$ cat src/rtl/ecg_frame_reader_if.sv
// ---------------------------------------------------------------------------
// ecg_frame_reader_if
// Bus bundle for ecg_frame_reader: the buffer-RAM read port and the outgoing
// sample stream.
//   rd_addr  : RAM read address (MSB selects the bank)
//   rd_en    : RAM read strobe
//   rd_data  : RAM read data, valid exactly one cycle after rd_en
//   m_data   : outgoing sample
//   m_valid  : sample valid
//   m_ready  : downstream accepts the sample
//   m_last   : marks the final sample of a frame
// master = the frame reader, slave = the RAM and stream consumer side.
// ---------------------------------------------------------------------------
interface ecg_frame_reader_if #(
    parameter int DATA_W = 12,
    parameter int ADDR_W = 12
);
    logic [ADDR_W-1:0] rd_addr;
    logic              rd_en;
    logic [DATA_W-1:0] rd_data;
    logic [DATA_W-1:0] m_data;
    logic              m_valid;
    logic              m_ready;
    logic              m_last;

    modport master (
        output rd_addr, rd_en, m_data, m_valid, m_last,
        input  rd_data, m_ready
    );

    modport slave (
        input  rd_addr, rd_en, m_data, m_valid, m_last,
        output rd_data, m_ready
    );
endinterface

$ cat src/rtl/ecg_frame_reader.sv
// ---------------------------------------------------------------------------
// ecg_frame_reader
// Reads completed ECG frames out of a double-buffered sample RAM and streams
// them with a valid/ready handshake. A toggle on 'switch' marks the bank that
// was being written as complete; the reader then fetches N = load samples from
// that bank in ascending order and presents them on the stream, with m_last on
// the final sample. One further frame may queue up while a frame is in
// progress; any frame beyond that is lost and flagged on the sticky 'overrun'.
//   clk      : clock, rising edge
//   rst_n    : asynchronous active-low reset
//   load     : samples per frame (latched when a frame is accepted)
//   switch   : bank currently being written upstream
//   bus      : RAM read port + sample stream (master side)
//   busy     : a frame is being read or drained
//   overrun  : sticky, a frame boundary was lost
// ---------------------------------------------------------------------------
module ecg_frame_reader #(
    parameter int DATA_W = 12,
    parameter int ADDR_W = 12
) (
    input  logic                clk,
    input  logic                rst_n,
    input  logic [10:0]         load,
    input  logic                switch,
    ecg_frame_reader_if.master  bus,
    output logic                busy,
    output logic                overrun
);

    localparam int IDX_W = ADDR_W - 1;

    localparam logic [1:0] S_IDLE  = 2'd0;
    localparam logic [1:0] S_READ  = 2'd1;
    localparam logic [1:0] S_DRAIN = 2'd2;

    logic [1:0]        r_state;
    logic              r_switch_d;
    logic              r_bank;
    logic [10:0]       r_n;
    logic [10:0]       r_rd_idx;
    logic              r_pend_vld;
    logic              r_pend_bank;
    logic [10:0]       r_pend_n;
    logic              r_overrun;
    logic              r_inflight_p1;
    logic              r_inflight_last_p1;
    logic [1:0]        r_cnt;
    logic [DATA_W-1:0] r_b0_data;
    logic              r_b0_last;
    logic [DATA_W-1:0] r_b1_data;
    logic              r_b1_last;

    logic              w_toggle;
    logic              w_pop;
    logic              w_push;
    logic              w_last_xfer;
    logic [2:0]        w_occ;
    logic              w_rd_en;
    logic              w_start;
    logic              w_start_bank;
    logic [10:0]       w_start_n;

    assign w_toggle    = (switch != r_switch_d);
    assign w_pop       = (r_cnt != 2'd0) && bus.m_ready;
    assign w_push      = r_inflight_p1;
    assign w_last_xfer = w_pop && r_b0_last;

    // Occupancy the buffer will have once this cycle's transfer and the
    // in-flight sample settle; issuing only below 2 guarantees a free slot for
    // every read, and crediting the pop keeps one sample per cycle.
    assign w_occ   = {1'b0, r_cnt} + {2'b00, r_inflight_p1} - {2'b00, w_pop};
    assign w_rd_en = (r_state == S_READ) && (r_rd_idx < r_n) && (w_occ < 3'd2);

    // A new frame starts either from IDLE on a toggle, or straight after the
    // m_last transfer from the pending slot (or a toggle arriving that cycle).
    always_comb begin
        w_start      = 1'b0;
        w_start_bank = r_switch_d;
        w_start_n    = load;
        if (r_state == S_IDLE) begin
            w_start = w_toggle;
        end else if (w_last_xfer) begin
            if (r_pend_vld) begin
                w_start      = 1'b1;
                w_start_bank = r_pend_bank;
                w_start_n    = r_pend_n;
            end else if (w_toggle) begin
                w_start = 1'b1;
            end
        end
    end

    // ---- frame control / read issue ----
    always_ff @(posedge clk or negedge rst_n) begin
        if (!rst_n) begin
            r_state            <= S_IDLE;
            r_switch_d         <= 1'b0;
            r_bank             <= 1'b0;
            r_n                <= '0;
            r_rd_idx           <= '0;
            r_pend_vld         <= 1'b0;
            r_pend_bank        <= 1'b0;
            r_pend_n           <= '0;
            r_overrun          <= 1'b0;
            r_inflight_p1      <= 1'b0;
            r_inflight_last_p1 <= 1'b0;
        end else begin
            r_switch_d <= switch;

            if (w_start) begin
                r_bank   <= w_start_bank;
                r_n      <= w_start_n;
                r_rd_idx <= '0;
                r_state  <= (w_start_n != 11'd0) ? S_READ : S_IDLE;
            end else begin
                if (w_rd_en) begin
                    r_rd_idx <= r_rd_idx + 11'd1;
                end
                if ((r_state == S_READ) && w_rd_en && (r_rd_idx == r_n - 11'd1)) begin
                    r_state <= S_DRAIN;
                end
                if ((r_state == S_DRAIN) && w_last_xfer) begin
                    r_state <= S_IDLE;
                end
            end

            if (w_last_xfer && r_pend_vld) begin
                r_pend_vld <= 1'b0;
            end
            // A toggle coinciding with m_last and no pending frame is started
            // directly by w_start, so it never occupies the pending slot.
            if (w_toggle && (r_state != S_IDLE)) begin
                if (r_pend_vld) begin
                    r_overrun <= 1'b1;
                end else if (!w_last_xfer) begin
                    r_pend_vld  <= 1'b1;
                    r_pend_bank <= r_switch_d;
                    r_pend_n    <= load;
                end
            end

            r_inflight_p1      <= w_rd_en;
            r_inflight_last_p1 <= (r_rd_idx == r_n - 11'd1);
        end
    end

    // ---- output buffer head (drives the stream) ----
    always_ff @(posedge clk or negedge rst_n) begin
        if (!rst_n) begin
            r_cnt     <= 2'd0;
            r_b0_data <= '0;
            r_b0_last <= 1'b0;
        end else begin
            r_cnt <= r_cnt + {1'b0, w_push} - {1'b0, w_pop};
            if (w_pop && (r_cnt == 2'd2)) begin
                r_b0_data <= r_b1_data;
                r_b0_last <= r_b1_last;
            end else if (w_push && ((r_cnt == 2'd0) || (w_pop && (r_cnt == 2'd1)))) begin
                r_b0_data <= bus.rd_data;
                r_b0_last <= r_inflight_last_p1;
            end
        end
    end

    // ---- output buffer second slot ----
    always_ff @(posedge clk) begin
        if (w_push && (((r_cnt == 2'd1) && !w_pop) || ((r_cnt == 2'd2) && w_pop))) begin
            r_b1_data <= bus.rd_data;
            r_b1_last <= r_inflight_last_p1;
        end
    end

    assign bus.rd_en   = w_rd_en;
    assign bus.rd_addr = {r_bank, IDX_W'(r_rd_idx)};
    assign bus.m_data  = r_b0_data;
    assign bus.m_last  = r_b0_last;
    assign bus.m_valid = (r_cnt != 2'd0);
    assign busy        = (r_state != S_IDLE);
    assign overrun     = r_overrun;

endmodule

$ cat src/flat_wrapper.sv
// flat-port wrapper written by rule: the top's interface ports become plain ports
module ecg_frame_reader_flat 
#(
    parameter int DATA_W = 12,
    parameter int ADDR_W = 12
)
  (clk, rst_n, load, switch, busy, overrun, bus_rd_addr, bus_rd_en, bus_m_data, bus_m_valid, bus_m_last, bus_rd_data, bus_m_ready);
  ecg_frame_reader_if #(.DATA_W(DATA_W), .ADDR_W(ADDR_W)) bus_i ();
  input  logic clk;
  input  logic rst_n;
  input  logic [10:0] load;
  input  logic switch;
  output logic busy;
  output logic overrun;
  output wire logic [$bits(bus_i.rd_addr)-1:0] bus_rd_addr;
  output wire logic [$bits(bus_i.rd_en)-1:0] bus_rd_en;
  output wire logic [$bits(bus_i.m_data)-1:0] bus_m_data;
  output wire logic [$bits(bus_i.m_valid)-1:0] bus_m_valid;
  output wire logic [$bits(bus_i.m_last)-1:0] bus_m_last;
  input wire logic [$bits(bus_i.rd_data)-1:0] bus_rd_data;
  input wire logic [$bits(bus_i.m_ready)-1:0] bus_m_ready;
  assign bus_rd_addr = bus_i.rd_addr;
  assign bus_rd_en = bus_i.rd_en;
  assign bus_m_data = bus_i.m_data;
  assign bus_m_valid = bus_i.m_valid;
  assign bus_m_last = bus_i.m_last;
  assign bus_i.rd_data = bus_rd_data;
  assign bus_i.m_ready = bus_m_ready;
  ecg_frame_reader #(.DATA_W(DATA_W), .ADDR_W(ADDR_W)) u_core (.clk(clk), .rst_n(rst_n), .load(load), .switch(switch), .bus(bus_i), .busy(busy), .overrun(overrun));
endmodule
$ cat config.mk
export PLATFORM = asap7
export DESIGN_NAME = ecg_frame_reader_flat
export DESIGN_NICKNAME = d
export VERILOG_FILES = /design/src/rtl/ecg_frame_reader_if.sv /design/src/rtl/ecg_frame_reader.sv /design/src/flat_wrapper.sv
export SDC_FILE = /design/constraint.sdc
export NUM_CORES = 1
export LEC_CHECK = 0
export BUFFER_PORTS_ARGS = -buffer_cell BUFx4_ASAP7_75t_R
export CORE_MARGIN = 1
export CORE_UTILIZATION = 59
export CORNER = WC
export DETAILED_ROUTE_END_ITERATION = 10
export PLACE_DENSITY = 0.83
export SLEW_MARGIN = 20
export SYNTH_ARGS = -nofsm -noshare
export SYNTH_HDL_FRONTEND = slang
export SYNTH_SLANG_ARGS = --single-unit
$ cat constraint.sdc
# times in ps, capacitances in fF
create_clock -name clk -period 620 [get_ports clk]
set_clock_uncertainty 20 [all_clocks]
set_input_delay 124 -clock clk [delete_from_list [all_inputs] [get_ports clk]]
set_output_delay 124 -clock clk [all_outputs]
set_load 2 [all_outputs]
==> metrics, run 1 <==
status finished with violations; failing checks negative setup slack; Slew Viols, Final 0; RePlAce Congestion 0.582; Worst Path Max Fanout 5; CP Capture Type output port; vias in the first global route 3748; CP top delay family flip-flops; I/O pin total 56; Buffers & Inverters on Critical Path 3; Max Cap Viol 0; cell row count 36; Worst path slowest cell DFFASRHQNx1; Worst EP required 476 ps; Worst-Skew Late Latency 97 ps; ordered list of cells on the worst path XOR2x2 > INVx1 > AND4x1 > OA211x2 > OR3x1 > INVx3 > BUFx6f; Post-synth ARST share 81.4%; drt drc 0; peak supply drop 0.00326 V; fin crit share 105%; share of the synthesized area in the top cell type 37.5%; Register Area 25.4 µm²; clock sinks 70; total power 551 µW; layout cell share with drive strength beyond 1 34.6%; PwrDens 7930 nW/µm²; Final Hold Viols 0; hpwl dp 736 µm; Seq/Total Area, Yosys 44.0%; M3 wire len 494 µm; clk buf depth 2; synth cell count leaders DFFASRHQNx1 (57), AO21x1 (47), INVx1 (39), NAND2x1 (39), NOR2x1 (37); Leak Pwr 731 nW; Fmax 1540 MHz; setup violators final 1; Most used DFF post-synth DFFASRHQNx1; first-pass GRT wire length 1680 µm; dominant cells by area after synthesis DFFASRHQNx1 (37%), AO21x1 (7.1%), DFFHQNx1 (6.6%), NAND2x1 (5.9%), NOR2x1 (5.6%); Mean Syn Cell Area 0.140 µm²; Area after DPL 66.7 µm²; Die Span Y 11.9 µm; min setup slack post-route -29.0 ps; CTS tree built; H-tree levels 3; Synth area leader DFFASRHQNx1; CP Launch Type register; Diodes inserted 0; top-count cell post-synth DFFASRHQNx1; nets 563; GR Util All Layers 9.14%; TritonCTS Buffers 9; grt total ovfl 0; overall die width 11.9 µm; Avg WL per Cell 1.63 µm; Ys Warns 1; worst slew pin tran 234 ps; synthesized cell area 57.7 µm²; Slew headroom 26.7%; cell area after layout 69.4 µm²; Buffers on Ports 55; drt total wl 1000 µm; M4 WL post-DR 101 µm; number of synthesized register bits 70; Tmin final 649 ps; Mapped Cells 412; largest net degree at the start of global routing 58; Core ar. 95.5 µm²; RSZ-0062 raised after global routing true; WL M2 369 µm; Initial Util 60.4%; DIE AREA 141 µm²; count of different cell masters after synthesis 39; 1st-iter DRT viols 78; post-place setup slack 33.2 ps; worst path arrival time 505 ps; critical setup path kind register to output port; Crit path largest cell delay 135 ps; ANT nets after route 0; clock-pin slew on the worst setup and hold paths 56 ps; total number of vias 3992; drt first pass iters 3; clk root buf BUFx2; area of the multi-input gates 27.7 µm²; routed vias/inst 6.51; Worst Hold Class input port to register; Layout fillers 510; P&R area growth vs syn 20.4%
-- routing by layer --
| layer | vias to the layer above | global-route usage (%) | share of wire [%] |
|---|---|---|---|
| M1 | 1568 | - | - |
| M7 | - | 0 | 0 |
| M2 | 2184 | 21.0 | 37 |
| M3 | 201 | 18.1 | 49 |
| M4 | 39 | 3.44 | 10 |
| M5 | 0 | 2.52 | 3.6 |
| M6 | 0 | 0 | 0 |
-- flip-flops by register name, indices dropped and copies added (netlist names), 2 cells and up --
| signal | count |
|---|---|
| u_core.r_b1_data | 12 |
| u_core.r_pend_n | 11 |
| u_core.r_rd_idx | 11 |
| u_core.bus.m_data | 12 |
| u_core.r_state | 2 |
| u_core.r_n | 11 |
| u_core.r_cnt | 2 |
-- power by group --
group / internal (mW) / switching (mW)
clock: 0.0292 / 0.0382
sequential: 0.167 / 0.0378
combinational: 0.146 / 0.132
-- kinds of logic (layout without fill, tap and decap cells) --
group | Yosys count | count (layout) | share of synthesized area, %
compound gates | 122 | 122 | 22.3
simple gates | 123 | 123 | 19.8
buf+inv | 75 | 148 | 7.91
other cells | 1 | 57 | 0.0759
xor+xnor | 19 | 19 | 5.36
fa+ha+maj | 2 | 2 | 0.455
flops | 70 | 70 | 44.0
-- repair_timing --
action / CTS / global route
pin swaps: 5 / 3
hold buffers: 0 / 0
resized for setup: 3 / 0
setup endpoints to repair: 1 / 1
setup buffers: 13 / 2
hold endpoints to repair: 0 / 0
-- per-stage QoR --
step	utilization [%]	hold WS, ps	setup TNS [ps]	instances
global placement	69.8	61.9	0	582
detailed placement	69.8	62.7	0	582
global route	72.7	2.53	-46.3	613
CTS	72.5	10.2	-34.3	611
finish	72.7	13.0	-29.0	613
floorplan	-	58.0	0	468
-- final timing paths --
check | to | startpoint | depth (start not counted) | slack (ps)
worst max register to register | u_core.r_rd_idx[10]$_DFFE_PN0P_ | u_core.r_rd_idx[9]$_DFFE_PN0P_ | 8 | 43
worst min-delay path | u_core.r_switch_d$_DFF_PN0_ | switch | 1 | 13
max in group asynchronous | u_core.r_pend_n[9]$_DFFE_PN0P_ | rst_n | 1 | 468
worst max-delay path | bus_rd_en | u_core.r_rd_idx[5]$_DFFE_PN0P_ | 7 | -29
worst min register to register | u_core.overrun$_DFFE_PN0P_ | u_core.overrun$_DFFE_PN0P_ | 1 | 61
min in group asynchronous | u_core.bus.m_data[8]$_DFFE_PN0P_ | rst_n | 1 | 27
-- cell type report --
cell class | count | share of cell area, %
Inverter | 44 | 2.90
Sequential cell | 70 | 36.6
Timing Repair Buffer | 88 | 11.8
Tie cell | 57 | 3.59
Clock buffer | 12 | 1.78
Clock inverter | 4 | 0.483
Tap cell | 72 | 3.02
Multi-Input combinational cell | 266 | 39.8
-- cells in the final DEF, fill, tap and decap left out, types with 2 or more instances in the layout --
| master | netlist | routed |
|---|---|---|
| DFFASRHQNx1 | 57 | 57 |
| TIEHIx1 | 1 | 57 |
| BUFx4 | 0 | 54 |
| AO21x1 | 47 | 47 |
| INVx1 | 39 | 39 |
| NAND2x1 | 39 | 39 |
| BUFx2 | 21 | 38 |
| NOR2x1 | 37 | 37 |
| OA21x2 | 24 | 24 |
| OA211x2 | 22 | 22 |
| DFFHQNx1 | 13 | 13 |
| AOI21x1 | 12 | 12 |
| AND3x1 | 10 | 10 |
| XOR2x2 | 8 | 8 |
| XNOR2x2 | 8 | 8 |
| OR3x1 | 8 | 8 |
| AND2x2 | 7 | 7 |
| OAI21x1 | 7 | 7 |
| BUFx3 | 7 | 5 |
| INVx2 | 4 | 4 |
| OR4x1 | 4 | 4 |
| AO22x1 | 4 | 4 |
| AND4x1 | 4 | 4 |
| INVx3 | 1 | 4 |
| XNOR2x1 | 3 | 3 |
| AND5x1 | 3 | 3 |
| OR5x1 | 3 | 3 |
| OR2x2 | 3 | 3 |
| AOI211x1 | 2 | 2 |
| MAJx2 | 2 | 2 |
| NAND3x1 | 2 | 2 |
| BUFx6f | 2 | 2 |
(Power assumes the default switching activity.)
==> run 2, diff against run 1 <==
- CORE_ASPECT_RATIO: unset -> 0.5
- HOLD_SLACK_MARGIN: unset -> 5.0
==> metrics, run 2 (synthesized netlist as in run 1, its figures left out) <==
clock sinks 70 (unchanged); Leak Pwr 743 nW (+1.7%); RSZ-0062 raised after global routing true; R2R Path Start u_core.r_n[10]$_DFFE_PN0P_; Initial Util 61.3% (+0.95 points); Worst Hold Launch switch; Worst Hold Class input port to register; M3 wire len 497 µm (+0.61%); I/O pin total 56 (unchanged); Layout fillers 496 (-2.7%); CP Launch Point u_core.r_n[10]$_DFFE_PN0P_; GR Util All Layers 9.17% (+0.031 points); post-place setup slack 26.7 ps (-6.48 ps); DIE AREA 144 µm² (+1.7%); cell row count 25 (-31%); Core ar. 94.0 µm² (-1.6%); TritonCTS Buffers 9 (unchanged); total negative slack -16.3 ps (+12.7 ps); nets 559 (-0.71%); setup violators final 1 (unchanged); routed vias/inst 6.82 (+4.8%); H-tree levels 3 (unchanged); most frequent cells in the layout BUFx4 (63), DFFASRHQNx1 (57), TIEHIx1 (57); total number of vias 4006 (+0.35%); CP Capture Type output port; CP Launch Type register; commonest non-fill, non-tap cell in the layout BUFx4; fin crit share 103% (-2.0 points); Slew headroom 37.0% (+10 points); min setup slack post-route -16.3 ps (+12.7 ps); final hold slack 22.5 ps (+9.46 ps); Buffers on Ports 55 (unchanged); Worst EP required 476 ps (about the same); critical setup path kind register to output port; Die Span Y 8.99 µm (-24%); P&R area growth vs syn 20.1%; failing checks negative setup slack; clock-pin slew on the worst setup and hold paths 35 ps (-21 ps); RePlAce Congestion 0.544 (-6.6%); Worst Path Max Fanout 3 (-2); WL M2 393 µm (+6.5%); status finished with violations; 1st-iter DRT viols 70 (-10%); Slew Viols, Final 0 (unchanged); hpwl dp 740 µm (+0.54%); Avg WL per Cell 1.75 µm (+7.2%); drt total wl 1030 µm (+2.7%); vias in the first global route 3601 (-3.9%); first-pass GRT wire length 1680 µm (+0.54%); Tmin final 636 ps (-12.7 ps); layout cell share with drive strength beyond 1 34.1% (-0.49 points); overall die width 16.0 µm (+34%); reg2reg setup slack 26 ps (-18 ps); Max Cap Viol 0 (unchanged); worst path arrival time 492 ps (-13 ps); CTS tree built; cell area after layout 69.3 µm² (-0.27%); drt drc 0 (unchanged); PwrDens 8310 nW/µm² (+4.8%); largest net degree at the start of global routing 58 (unchanged); grt total ovfl 0 (unchanged); hold_buf cts 0 (unchanged); Worst-Skew Late Latency 91 ps (-5 ps); post-layout util 73.6% (+0.95 points); M4 WL post-DR 113 µm (+12%); drt first pass iters 2 (-1); Area after DPL 66.1 µm² (-0.90%); Final Hold Viols 0 (unchanged); Fmax 1570 MHz (+2.0%); ANT nets after route 0 (unchanged); worst slew pin tran 202 ps (-32.7 ps); clk root buf BUFx4; clk buf depth 2 (unchanged); Diodes inserted 0 (unchanged); peak supply drop 0.00236 V (-27%)
==> run 2: worst paths after layout <==
check	end	depth (start not counted)
max	bus_rd_en	7
min in group asynchronous	u_core.r_pend_n[3]$_DFFE_PN0P_	1
max in group asynchronous	u_core.bus.m_data[0]$_DFFE_PN0P_	1
min	u_core.r_switch_d$_DFF_PN0_	1
min reg2reg	u_core.overrun$_DFFE_PN0P_	1
max reg2reg	u_core.r_rd_idx[10]$_DFFE_PN0P_	9
==> run 2: report_power, final <==
| group | internal (mW) | leakage [nW] | total (mW) | switching [mW] |
|---|---|---|---|---|
| registers | 0.167 | 175 | 0.205 | 0.0374 |
| clock network | 0.0518 | 41.6 | 0.0899 | 0.0380 |
| logic | 0.146 | 526 | 0.281 | 0.134 |
==> run 2: area by class of cell <==
cell class | instances | area, µm² | share of cell area (%)
multi-input cells | 266 | 27.7 | 39.9
clock inverters | 3 | 0.219 | 0.316
repair buffers | 84 | 7.99 | 11.5
tie cells | 57 | 2.49 | 3.60
inverters | 44 | 2.01 | 2.91
clock buffers | 13 | 2.03 | 2.93
flip-flops and latches | 70 | 25.4 | 36.7
well taps | 50 | 1.46 | 2.11
==> run 2: metrics by stage <==
| step | total power [mW] | std cells |
|---|---|---|
| after floorplan | 0.430 | 468 |
| after global placement | 0.477 | 560 |
| after detailed placement | 0.480 | 560 |
| after CTS | 0.576 | 586 |
| after global routing | 0.597 | 587 |
| final | 0.576 | 587 |
==> run 2: critical path: stages, from the launching register on <==
cell	delay (ps)
DFFASRHQNx1	108
XNOR2x1	43
AND2x2	37
OA211x2	53
OR4x1	60
OR3x1	58
INVx3	17
BUFx6f	25
==> run 2: per-layer routing <==
metal | track usage [%] | part of all wire [%]
M5 | 2.05 | 2.3
M2 | 20.6 | 38
M4 | 3.68 | 11
M7 | 0 | 0
M3 | 18.2 | 48
M6 | 0 | 0
==> run 2: what timing repair did <==
item	CTS	global route
gates resized for setup	2	0
setup buffers	10	1
endpoints found under the setup margin	1	1
pin swaps	4	3
